--- src/rtl/bram_byte_seq_ctrl_pkg.sv ---
// rtl/bram_byte_seq_ctrl_pkg.sv - size/state encodings and byte-count helper for the BRAM byte sequencer
package bram_ctrl_pkg;

  localparam logic [1:0] SZ_B = 2'd0;
  localparam logic [1:0] SZ_H = 2'd1;
  localparam logic [1:0] SZ_W = 2'd2;

  typedef enum logic [1:0] {
    IDLE   = 2'd0,
    ACCESS = 2'd1,
    DRAIN  = 2'd2,
    RESP   = 2'd3
  } seq_state_t;

  // Reserved size 3 behaves like a word access.
  function automatic logic [2:0] size_bytes(input logic [1:0] size);
    case (size)
      SZ_B:    size_bytes = 3'd1;
      SZ_H:    size_bytes = 3'd2;
      default: size_bytes = 3'd4;
    endcase
  endfunction

endpackage

--- src/rtl/bram_byte_seq_ctrl_if.sv ---
// rtl/bram_byte_seq_ctrl_if.sv - request/response/BRAM-port bundle for the BRAM byte sequencer
interface bram_byte_seq_ctrl_if #(
  parameter int ADDR_W = 12
);

  logic              req_valid;
  logic              req_ready;
  logic              req_we;
  logic [1:0]        req_size;
  logic              req_unsigned;
  logic [ADDR_W-1:0] req_addr;
  logic [31:0]       req_wdata;

  logic              rsp_valid;
  logic              rsp_ready;
  logic [31:0]       rsp_rdata;
  logic              rsp_err;

  logic              mem_en;
  logic              mem_we;
  logic [ADDR_W-1:0] mem_addr;
  logic [7:0]        mem_wdata;
  logic [7:0]        mem_rdata;

  // Requester plus BRAM side.
  modport master (
    output req_valid, req_we, req_size, req_unsigned, req_addr, req_wdata,
    input  req_ready,
    input  rsp_valid, rsp_rdata, rsp_err,
    output rsp_ready,
    input  mem_en, mem_we, mem_addr, mem_wdata,
    output mem_rdata
  );

  // Sequencer side.
  modport slave (
    input  req_valid, req_we, req_size, req_unsigned, req_addr, req_wdata,
    output req_ready,
    output rsp_valid, rsp_rdata, rsp_err,
    input  rsp_ready,
    output mem_en, mem_we, mem_addr, mem_wdata,
    input  mem_rdata
  );

endinterface

--- src/rtl/bram_byte_seq_ctrl_load_ext.sv ---
// rtl/bram_byte_seq_ctrl_load_ext.sv - combinational sign/zero extender for byte/half/word loads
module bram_load_ext
  import bram_ctrl_pkg::*;
(
  input  logic [1:0]  size,
  input  logic        load_unsigned,
  input  logic [31:0] raw,
  output logic [31:0] ext
);

  // Replicate the top bit of the loaded field unless the load is unsigned.
  always_comb begin
    ext = raw;
    case (size)
      SZ_B:    ext = {{24{raw[7]  & ~load_unsigned}}, raw[7:0]};
      SZ_H:    ext = {{16{raw[15] & ~load_unsigned}}, raw[15:0]};
      default: ext = raw;
    endcase
  end

endmodule

--- src/rtl/bram_byte_seq_ctrl.sv ---
// rtl/bram_byte_seq_ctrl.sv - byte-serial BRAM load/store sequencer (define MISALIGN_CHK_EN to reject misaligned half/word)
module bram_byte_seq_ctrl
  import bram_ctrl_pkg::*;
#(
  parameter int ADDR_W = 12,
  parameter int DATA_W = 32
) (
  input logic              clk,
  input logic              rst_n,
  bram_byte_seq_ctrl_if.slave bus
);

  if (DATA_W != 32) begin : g_data_w_chk
    $error("bram_byte_seq_ctrl: DATA_W must be 32");
  end

  seq_state_t        state_q, state_d;

  logic              we_q;
  logic              uns_q;
  logic [1:0]        size_q;
  logic [31:0]       wdata_q;
  logic [1:0]        cnt_q, cnt_d;
  logic [31:0]       raw_q, raw_d;
  logic              latch;

  logic              mem_en_q, mem_en_d;
  logic              mem_we_q, mem_we_d;
  logic [ADDR_W-1:0] mem_addr_q, mem_addr_d;
  logic [7:0]        mem_wdata_q, mem_wdata_d;
  logic [31:0]       rdata_q, rdata_d;

  logic [2:0]        nbytes;
  logic              last;
  logic [1:0]        nxt;
  logic [1:0]        cap_lane;
  logic [31:0]       raw_cap;
  logic [31:0]       ext_data;
  logic              misalign;

  assign nbytes = size_bytes(size_q);
  assign last   = ({1'b0, cnt_q} == (nbytes - 3'd1));
  assign nxt    = cnt_q + 2'd1;

  // In ACCESS the byte arriving now was issued one cycle earlier; DRAIN brings the final byte.
  assign cap_lane = (state_q == DRAIN) ? cnt_q : (cnt_q - 2'd1);

`ifdef MISALIGN_CHK_EN
  assign misalign = ((bus.req_size == SZ_H) && bus.req_addr[0]) ||
                    (bus.req_size[1] && (bus.req_addr[1:0] != 2'b00));
`else
  assign misalign = 1'b0;
`endif

  // Merge the incoming read byte into its little-endian lane.
  always_comb begin
    raw_cap = raw_q;
    raw_cap[{cap_lane, 3'b000} +: 8] = bus.mem_rdata;
  end

  bram_load_ext u_ext (
    .size          (size_q),
    .load_unsigned (uns_q),
    .raw           (raw_cap),
    .ext           (ext_data)
  );

  // Next-state and next-register values; mem_* only ever come from registers.
  always_comb begin
    state_d     = state_q;
    cnt_d       = cnt_q;
    raw_d       = raw_q;
    latch       = 1'b0;
    mem_en_d    = 1'b0;
    mem_we_d    = 1'b0;
    mem_addr_d  = mem_addr_q;
    mem_wdata_d = mem_wdata_q;
    rdata_d     = rdata_q;
    case (state_q)
      IDLE: begin
        if (bus.req_valid) begin
          latch   = 1'b1;
          cnt_d   = 2'd0;
          raw_d   = 32'd0;
          rdata_d = 32'd0;
          if (misalign) begin
            state_d = RESP;
          end else begin
            state_d     = ACCESS;
            mem_en_d    = 1'b1;
            mem_we_d    = bus.req_we;
            mem_addr_d  = bus.req_addr;
            mem_wdata_d = bus.req_wdata[7:0];
          end
        end
      end
      ACCESS: begin
        if (cnt_q != 2'd0) begin
          raw_d = raw_cap;
        end
        if (last) begin
          state_d = we_q ? RESP : DRAIN;
        end else begin
          cnt_d       = nxt;
          mem_en_d    = 1'b1;
          mem_we_d    = we_q;
          mem_addr_d  = mem_addr_q + {{(ADDR_W-1){1'b0}}, 1'b1};
          mem_wdata_d = wdata_q[{nxt, 3'b000} +: 8];
        end
      end
      DRAIN: begin
        raw_d   = raw_cap;
        rdata_d = ext_data;
        state_d = RESP;
      end
      RESP: begin
        if (bus.rsp_ready) begin
          state_d = IDLE;
          rdata_d = 32'd0;
        end
      end
      default: state_d = IDLE;
    endcase
  end

  // State register.
  always_ff @(posedge clk or negedge rst_n) begin
    if (!rst_n) begin
      state_q <= IDLE;
    end else begin
      state_q <= state_d;
    end
  end

  // Datapath registers: latched request, byte counter, read accumulator and BRAM port.
  always_ff @(posedge clk or negedge rst_n) begin
    if (!rst_n) begin
      we_q        <= 1'b0;
      uns_q       <= 1'b0;
      size_q      <= SZ_B;
      wdata_q     <= 32'd0;
      cnt_q       <= 2'd0;
      raw_q       <= 32'd0;
      mem_en_q    <= 1'b0;
      mem_we_q    <= 1'b0;
      mem_addr_q  <= '0;
      mem_wdata_q <= 8'd0;
      rdata_q     <= 32'd0;
    end else begin
      if (latch) begin
        we_q    <= bus.req_we;
        uns_q   <= bus.req_unsigned;
        size_q  <= bus.req_size;
        wdata_q <= bus.req_wdata;
      end
      cnt_q       <= cnt_d;
      raw_q       <= raw_d;
      mem_en_q    <= mem_en_d;
      mem_we_q    <= mem_we_d;
      mem_addr_q  <= mem_addr_d;
      mem_wdata_q <= mem_wdata_d;
      rdata_q     <= rdata_d;
    end
  end

`ifdef MISALIGN_CHK_EN
  logic err_q;

  // Error flag is set only by a rejected request and cleared on the response handshake.
  always_ff @(posedge clk or negedge rst_n) begin
    if (!rst_n) begin
      err_q <= 1'b0;
    end else if ((state_q == IDLE) && bus.req_valid) begin
      err_q <= misalign;
    end else if ((state_q == RESP) && bus.rsp_ready) begin
      err_q <= 1'b0;
    end
  end

  assign bus.rsp_err = err_q;
`else
  assign bus.rsp_err = 1'b0;
`endif

  assign bus.req_ready = (state_q == IDLE);
  assign bus.rsp_valid = (state_q == RESP);
  assign bus.rsp_rdata = rdata_q;
  assign bus.mem_en    = mem_en_q;
  assign bus.mem_we    = mem_we_q;
  assign bus.mem_addr  = mem_addr_q;
  assign bus.mem_wdata = mem_wdata_q;

endmodule

--- src/flat_wrapper.sv ---
// flat-port wrapper written by rule: the top's interface ports become plain ports
module bram_byte_seq_ctrl_flat import bram_ctrl_pkg::*;
#(
  parameter int ADDR_W = 12,
  parameter int DATA_W = 32
)
  (clk, rst_n, bus_req_valid, bus_req_we, bus_req_size, bus_req_unsigned, bus_req_addr, bus_req_wdata, bus_req_ready, bus_rsp_valid, bus_rsp_rdata, bus_rsp_err, bus_rsp_ready, bus_mem_en, bus_mem_we, bus_mem_addr, bus_mem_wdata, bus_mem_rdata);
  bram_byte_seq_ctrl_if #(.ADDR_W(ADDR_W)) bus_i ();
  input logic clk;
  input logic rst_n;
  input wire logic [$bits(bus_i.req_valid)-1:0] bus_req_valid;
  input wire logic [$bits(bus_i.req_we)-1:0] bus_req_we;
  input wire logic [$bits(bus_i.req_size)-1:0] bus_req_size;
  input wire logic [$bits(bus_i.req_unsigned)-1:0] bus_req_unsigned;
  input wire logic [$bits(bus_i.req_addr)-1:0] bus_req_addr;
  input wire logic [$bits(bus_i.req_wdata)-1:0] bus_req_wdata;
  output wire logic [$bits(bus_i.req_ready)-1:0] bus_req_ready;
  output wire logic [$bits(bus_i.rsp_valid)-1:0] bus_rsp_valid;
  output wire logic [$bits(bus_i.rsp_rdata)-1:0] bus_rsp_rdata;
  output wire logic [$bits(bus_i.rsp_err)-1:0] bus_rsp_err;
  input wire logic [$bits(bus_i.rsp_ready)-1:0] bus_rsp_ready;
  output wire logic [$bits(bus_i.mem_en)-1:0] bus_mem_en;
  output wire logic [$bits(bus_i.mem_we)-1:0] bus_mem_we;
  output wire logic [$bits(bus_i.mem_addr)-1:0] bus_mem_addr;
  output wire logic [$bits(bus_i.mem_wdata)-1:0] bus_mem_wdata;
  input wire logic [$bits(bus_i.mem_rdata)-1:0] bus_mem_rdata;
  assign bus_i.req_valid = bus_req_valid;
  assign bus_i.req_we = bus_req_we;
  assign bus_i.req_size = bus_req_size;
  assign bus_i.req_unsigned = bus_req_unsigned;
  assign bus_i.req_addr = bus_req_addr;
  assign bus_i.req_wdata = bus_req_wdata;
  assign bus_req_ready = bus_i.req_ready;
  assign bus_rsp_valid = bus_i.rsp_valid;
  assign bus_rsp_rdata = bus_i.rsp_rdata;
  assign bus_rsp_err = bus_i.rsp_err;
  assign bus_i.rsp_ready = bus_rsp_ready;
  assign bus_mem_en = bus_i.mem_en;
  assign bus_mem_we = bus_i.mem_we;
  assign bus_mem_addr = bus_i.mem_addr;
  assign bus_mem_wdata = bus_i.mem_wdata;
  assign bus_i.mem_rdata = bus_mem_rdata;
  bram_byte_seq_ctrl #(.ADDR_W(ADDR_W), .DATA_W(DATA_W)) u_core (.clk(clk), .rst_n(rst_n), .bus(bus_i));
endmodule
--- config.mk ---
export PLATFORM = ihp-sg13g2
export DESIGN_NAME = bram_byte_seq_ctrl_flat
export DESIGN_NICKNAME = d
export VERILOG_FILES = /design/src/rtl/bram_byte_seq_ctrl_pkg.sv /design/src/rtl/bram_byte_seq_ctrl_if.sv /design/src/rtl/bram_byte_seq_ctrl_load_ext.sv /design/src/rtl/bram_byte_seq_ctrl.sv /design/src/flat_wrapper.sv
export SDC_FILE = /design/constraint.sdc
export NUM_CORES = 1
export LEC_CHECK = 0
export BUFFER_PORTS_ARGS = -buffer_cell sg13g2_buf_1
export CAP_MARGIN = 20
export CORE_UTILIZATION = 35
export DETAILED_ROUTE_END_ITERATION = 8
export HOLD_SLACK_MARGIN = 0.1
export PLACE_DENSITY = 0.62
export SLEW_MARGIN = 20
export SYNTH_ARGS = -nofsm -noshare
export SYNTH_HDL_FRONTEND = slang
export SYNTH_SLANG_ARGS = --single-unit
--- constraint.sdc ---
create_clock -name clk -period 2.2 [get_ports clk]
set_clock_uncertainty 0.15 [all_clocks]
set_input_delay 0.33 -clock clk [delete_from_list [all_inputs] [get_ports clk]]
set_output_delay 0.33 -clock clk [all_outputs]
set_load 0.02 [all_outputs]
==> results by group, run 1 <==
Outcome
  – Run status: finished, violations left
  – Failing checks: max-fanout violations

Logic synthesis
  – Cell Area, Synth: between 10000 and 15000 um^2
  – Distinct cells, synth: 34
  – Number of synthesis warnings: 1
  – Post-synth top area share: approximately 55%
  – Top FF cell, synth: dfrbpq_1
  – Syn Area/Cell: 18.1 um^2
  – Flops & latches, synth: 126
  – Sequential area share after synthesis: a little under three fifths
  – Largest cells by area after synthesis: dfrbpq_1 (55%), mux2_1 (8.3%), nand2_1 (5.8%), o21ai_1 (4.7%), nand3_1 (4.0%)
  – Mapped Nets: 678
  – Post-Synthesis Cells: 618
  – Area leader, netlist: dfrbpq_1

Detailed routing
  – Routed vias/inst: ~5.9
  – Antenna violation net count after detailed routing: 0
  – Metal3 WL: 10900 um
  – 1st-pass router iterations: 6
  – DRT iter0 DRCs: 204
  – Wire per inst: 28.1 um
  – Max Used Layer: Metal5
  – WL Metal2: 12700 um
  – Routed wl Metal4: 359 um
  – Residual DRC: 0
  – Via count: just over 5000
  – Routed wire length: 24000 um

STA
  – Setup TNS: 0 ns
  – Fmax: 541 MHz
  – Ratio of final minimum period to clock period: between 80% and 90%
  – Max-fanout violation count: 1
  – Hold Fails Final Rpt: 0
  – Unrepaired setup endpoints after global routing: false
  – Slew Limit Fails: 0
  – Final setup violation count: 0
  – Worst slew pin tran: about 0.57 ns
  – Slew margin rel.: 77.5%
  – Min Tclk post-route: 1.85 ns

GRT
  – Initial antenna violation count: 0
  – Overall Global Routing Usage: 7.08%
  – Global-route wire length before repair: 37100 um
  – Remaining Overflow, GRT: 0
  – Largest net degree at the start of global routing: 17
  – Vias in the first global route: around 5400

Clocking
  – Longest Clk Path Bufs: 3
  – Clock sink total: 126
  – Worst-Skew Late Latency: ~0.36 ns
  – Post-CTS setup buffer count: 0
  – Clk pin slew, worst setup/hold paths: 0.02 ns
  – CTS root buf: buf_8
  – CTS buffer count: approximately 50
  – CTS H-tree lvls: 5
  – CTS tree: built

Critical path
  – CP max FO: 8
  – CP startpoint kind: input pin
  – WP data arrival: between 1.5 and 2 ns
  – Critical path data required time: 2.29 ns
  – Kind of critical path: in2reg
  – Critical path endpoint category: register

Placement
  – Post-DP HPWL: 17600 um
  – Port bufs: 115
  – Final Wtd Congestion: 0.541

Power
  – Clk pwr share: 28.3%
  – Peak VDD IR: 22700 uV
  – Leakage: 1150 nW
  – Design Power: 10.6 mW
  – Net Sw Frac: 26.2%
  – Switching power: 2.78 mW
  – PwrDens: between 700 and 800 nW/um^2
  – Internal power: 7.81 mW
  – Logic pwr share: a little over a quarter
  – Sequential power share: a little under half

Min path
  – Worst Hold Class: in2reg

Layout
  – N_diodes: 0
  – Commonest non-fill, non-tap cells in the layout: buf_1 (182), dfrbpq_1 (126), nand2_1 (90)
  – Area growth from synthesis to layout: 28.3%
  – NumNets Final: 912
  – Ratio of cells with drive above 1 in the final layout: 7.04%
  – Commonest non-fill, non-tap cell in the layout: buf_1

Die
  – Tap Count: 0
  – Row Count: 46
  – DIE HEIGHT: 214 um
  – Die X: between 200 and 250 um
  – Io pins: 117
  – Initial core utilization: 36.1%
  – Die area: between 40000 and 50000 um^2
  – Core ar.: between 30000 and 40000 um^2

Flow run
  – Max_cap viols: 0
-- power by group through the flow --
| stage | registers [mW] | clock network [mW] | logic, mW |
|---|---|---|---|
| 4_1_cts | 4.83 | 3.03 | 2.78 |
| 3_5_place_dp | 4.85 | 0 | 2.71 |
| 5_1_grt | 4.92 | 3.14 | 3.06 |
| 6_report | 4.83 | 3.00 | 2.76 |
| 2_1_floorplan | 4.91 | 0 | 1.95 |
| 3_3_place_gp | 4.85 | 0 | 2.68 |
-- final timing paths --
path,start,end,slack (ns),cells after the start
worst min register to register,u_core.bus.mem_wdata[4],u_core.bus.mem_wdata[4],0.13,2
min in group asynchronous,rst_n,u_core.bus.mem_wdata[6],0.16,1
worst max register to register,u_core.state_q[1],u_core.bus.rsp_rdata[23],0.52,6
worst min-delay path,bus_mem_rdata[0],u_core.raw_q[0],0.13,3
max in group asynchronous,rst_n,u_core.raw_q[4],1.21,3
worst max-delay path,bus_req_valid,u_core.wdata_q[5],0.35,7
-- layer usage --
metal | vias to the layer above | GRT usage [%]
Metal5 | - | 0
Metal3 | 67 | 11.6
Metal2 | 2291 | 17.2
Metal4 | 2 | 0
Metal1 | 2703 | -
-- cells in the mapped netlist, types with 2 or more instances --
library cell    n
a21o_1          3
a21oi_1        23
a221oi_1        3
a22oi_1        25
and2_1         13
and3_1          2
buf_1          29
buf_2          17
buf_4           4
buf_8           4
dfrbpq_1      126
inv_1          45
mux2_1         51
mux4_1          8
nand2_1        90
nand2b_1       13
nand3_1        49
nand4_1        16
nor2_1         12
nor2_2          3
nor2b_1         5
nor3_1          4
nor4_1          3
o21ai_1        58
or2_1           2
xnor2_1         2
-- worst max-delay path, cell delays in order --
cell	delay, ns
dlygate4sd3_1	0.35
buf_1	0.12
nand2b_1	0.14
nor2_1	0.28
buf_1	0.25
buf_1	0.26
mux2_1	0.21
-- per-stage QoR --
stage	utilization, %	hold WS, ns	cells	setup WS (ns)	instance area (um^2)
4_1_cts	46.3	0.117	852	0.355	14400
5_1_grt	46.3	0.135	852	0.255	14400
2_1_floorplan	-	0.117	618	0.809	11200
6_report	46.3	0.131	852	0.353	14400
3_5_place_dp	38.7	0.130	748	0.366	12000
3_3_place_gp	38.6	0.123	747	0.401	12000
-- what timing repair did --
item / 4_1_cts / 5_1_grt
endpoints found under the hold margin: 62 / 0
hold buffers: 53 / 0
gates resized for setup: 0 / 0
-- logic make-up (layout without fill, tap and decap cells) --
family	Yosys count	count (layout)	share of synthesized area (%)
AO/OA/AOI/OAI	112	112	9.70
XOR/XNOR	2	2	0.259
buffers and inverters	101	335	7.27
AND/OR/NAND/NOR	216	216	16.5
multiplexers	60	60	11.2
other	1	1	0.0647
flip-flops	126	126	55.1
-- final cells by class --
| class | instances | area, um^2 |
|---|---|---|
| clock buffers | 49 | 1500 |
| inverters | 46 | 252 |
| repair buffers | 238 | 2220 |
| tie cells | 1 | 7.26 |
| flip-flops and latches | 126 | 6170 |
| fillers | 1795 | 16700 |
| clock inverters | 2 | 10.9 |
| multi-input cells | 390 | 4220 |
-- sequential cells by signal, indices dropped and copies added (netlist names), 2 cells and up --
name / count
u_core.state_q: 2
u_core.raw_q: 32
u_core.bus.mem_addr: 12
u_core.wdata_q: 32
u_core.bus.rsp_rdata: 32
u_core.bus.mem_wdata: 8
u_core.size_q: 2
u_core.cnt_q: 2
Power figures use the tool's default switching activity.
==> inputs of run 2 (changes only) <==
--- a/config.mk
+++ b/config.mk
@@ -10,7 +10,7 @@
 export CORE_UTILIZATION = 35
 export DETAILED_ROUTE_END_ITERATION = 8
 export HOLD_SLACK_MARGIN = 0.1
-export PLACE_DENSITY = 0.62
+export PLACE_DENSITY = 0.64
 export SLEW_MARGIN = 20
 export SYNTH_ARGS = -nofsm -noshare
 export SYNTH_HDL_FRONTEND = slang
==> constraint.sdc (replaced) <==
create_clock -name clk -period 1.5 [get_ports clk]
set_clock_uncertainty 0.15 [all_clocks]
set_input_delay 0.225 -clock clk [delete_from_list [all_inputs] [get_ports clk]]
set_output_delay 0.225 -clock clk [all_outputs]
set_load 0.02 [all_outputs]
==> run 2 against run 1 <==
The flow still finishes with violations (max-fanout violations). Via count up 2.3%. Core utilization up 2.1 points. Global-route usage barely moved. Die area unchanged. Critical path depth is the same. Critical endpoint is now u_core.raw_q[8]. Largest cell class unchanged. Largest power group unchanged.
==> results by group, run 2 (synthesis results as in run 1) <==
Detailed routing
  – Routed wire length: 24100 um
  – Residual DRC: 0
  – DRT iter0 DRCs: approximately 250
  – Metal3 WL: 10400 um
  – 1st-pass router iterations: 4
  – Wire per inst: 27.0 um
  – WL Metal2: 13000 um
  – Antenna violation net count after detailed routing: 0
  – Via count: 5181
  – Routed wl Metal4: 686 um
  – Routed vias/inst: 5.81

Critical path
  – Worst r2r src: u_core.state_q[1]
  – R2r setup slk: 0.04 ns
  – WP data arrival: 1.54 ns
  – Worst Reg-to-Reg Cells: 7
  – CP startpoint kind: register
  – CP max FO: 8
  – Worst r2r dst: u_core.raw_q[8]
  – Critical path endpoint category: register
  – Kind of critical path: reg2reg
  – Critical path data required time: 1.58 ns

STA
  – Max-fanout violation count: 1
  – Fmax: 686 MHz
  – Ratio of final minimum period to clock period: 97.2%
  – Min Tclk post-route: 1.46 ns
  – Slew margin rel.: 82.1%
  – Fin Hold WS: 0.133 ns
  – Slew Limit Fails: 0
  – Final setup violation count: 0
  – Worst slew pin tran: between 0.4 and 0.5 ns
  – Hold Fails Final Rpt: 0

Layout
  – Area growth from synthesis to layout: 34.1%
  – Ratio of cells with drive above 1 in the final layout: between 10% and 20%
  – NumNets Final: roughly 950
  – Commonest non-fill, non-tap cell in the layout: buf_1
  – N_diodes: 0
  – Post-Route Utilization: 48.4%
  – Finished Layout Cells: approximately 890
  – Commonest non-fill, non-tap cells in the layout: buf_1 (181), dfrbpq_1 (125), nand2_1 (90)

Clocking
  – Longest Clk Path Bufs: 3
  – CTS buffer count: 49
  – CTS root buf: buf_8
  – Clock sink total: about 130
  – CTS H-tree lvls: 5
  – Worst-Skew Late Latency: ~0.36 ns
  – CTS tree: built
  – Clk pin slew, worst setup/hold paths: roughly 0.030 ns

Placement
  – Final Wtd Congestion: 0.546
  – Placed instance count: approximately 800
  – Post-DP HPWL: 17600 um
  – Port bufs: 115

Outcome
  – Failing checks: max-fanout violations
  – Run status: finished, violations left

Min path
  – Worst Hold Class: reg2reg
  – Hold depth: 2
  – Hold endpoint: u_core.bus.mem_wdata[5]
  – Hold wc startpoint: u_core.bus.mem_wdata[5]

Die
  – Tap Count: 0
  – Io pins: 117
  – Die X: 214 um
  – Core ar.: 31000 um^2
  – Initial core utilization: 36.1%
  – Row Count: 46
  – Die area: 45800 um^2
  – DIE HEIGHT: roughly 210 um

Power
  – PwrDens: 1060 nW/um^2
  – Leakage: ~1100 nW
  – Peak VDD IR: roughly 33000 uV
  – Design Power: around 16 mW

Flow run
  – Max_cap viols: 0

GRT
  – Global-route wire length before repair: 37100 um
  – Initial antenna violation count: 0
  – Overall Global Routing Usage: 7.12%
  – Vias in the first global route: 5312
  – Largest net degree at the start of global routing: 17
  – Remaining Overflow, GRT: 0
## run 2: cell count changes in the layout (fill, tap and decap cells not counted), sizes merged
cell,delta
dlygate4sd3,+5
buf,+35
## run 2: final cells by class
| cell class | count | area, um^2 |
|---|---|---|
| repair buffers | 278 | 2860 |
| multi-input cells | 390 | 4230 |
| tie cells | 1 | 7.26 |
| flip-flops and latches | 126 | 6170 |
| clock inverters | 2 | 10.9 |
| inverters | 46 | 252 |
| clock buffers | 49 | 1500 |
| fillers | 1740 | 16000 |
## run 2: report_power, final
part / switching [mW] / internal, mW
clock network: 1.27 / 3.16
registers: 0.534 / 6.54
logic: 2.34 / 2.03
total: 4.14 / 11.7
## run 2: per-layer routing
layer   share of wire (%)  track usage, %
Metal4                2.8               0
Metal5                  0               0
Metal3                 43            11.0
Metal2                 54            18.3
## run 2: what timing repair did
item	in CTS	in global routing
setup buffers	0	5
resized for setup	0	10
hold buffers	58	0
setup endpoints to repair	0	30
hold endpoints to repair	97	0
## run 2: stage by stage
step	setup slack (ns)	TNS, ns	cell area, um^2
after floorplan	0.109	0	11200
after global placement	0.0578	0	12500
after detailed placement	0.0526	0	12500
after CTS	0.0525	0	15000
after global routing	-0.00523	-0.0105	15000
final	0.0414	0	15000
## run 2: worst max path at each step
stage,endpoint,startpoint,cells past startpoint
floorplan,u_core.bus.rsp_rdata[29],u_core.state_q[1],9
global placement,u_core.bus.rsp_rdata[17],u_core.state_q[0],8
detailed placement,u_core.bus.rsp_rdata[17],u_core.state_q[0],8
CTS,u_core.wdata_q[18],u_core.state_q[1],7
global route,u_core.bus.rsp_rdata[17],u_core.state_q[0],8
finish,u_core.raw_q[8],u_core.state_q[1],7
## run 2: critical path: stages, from the launching register on
cell,delay (ns)
dfrbpq_1,0.17
buf_2,0.10
buf_2,0.11
nand2b_1,0.12
buf_1,0.11
and2_1,0.08
o21ai_1,0.36
o21ai_1,0.13
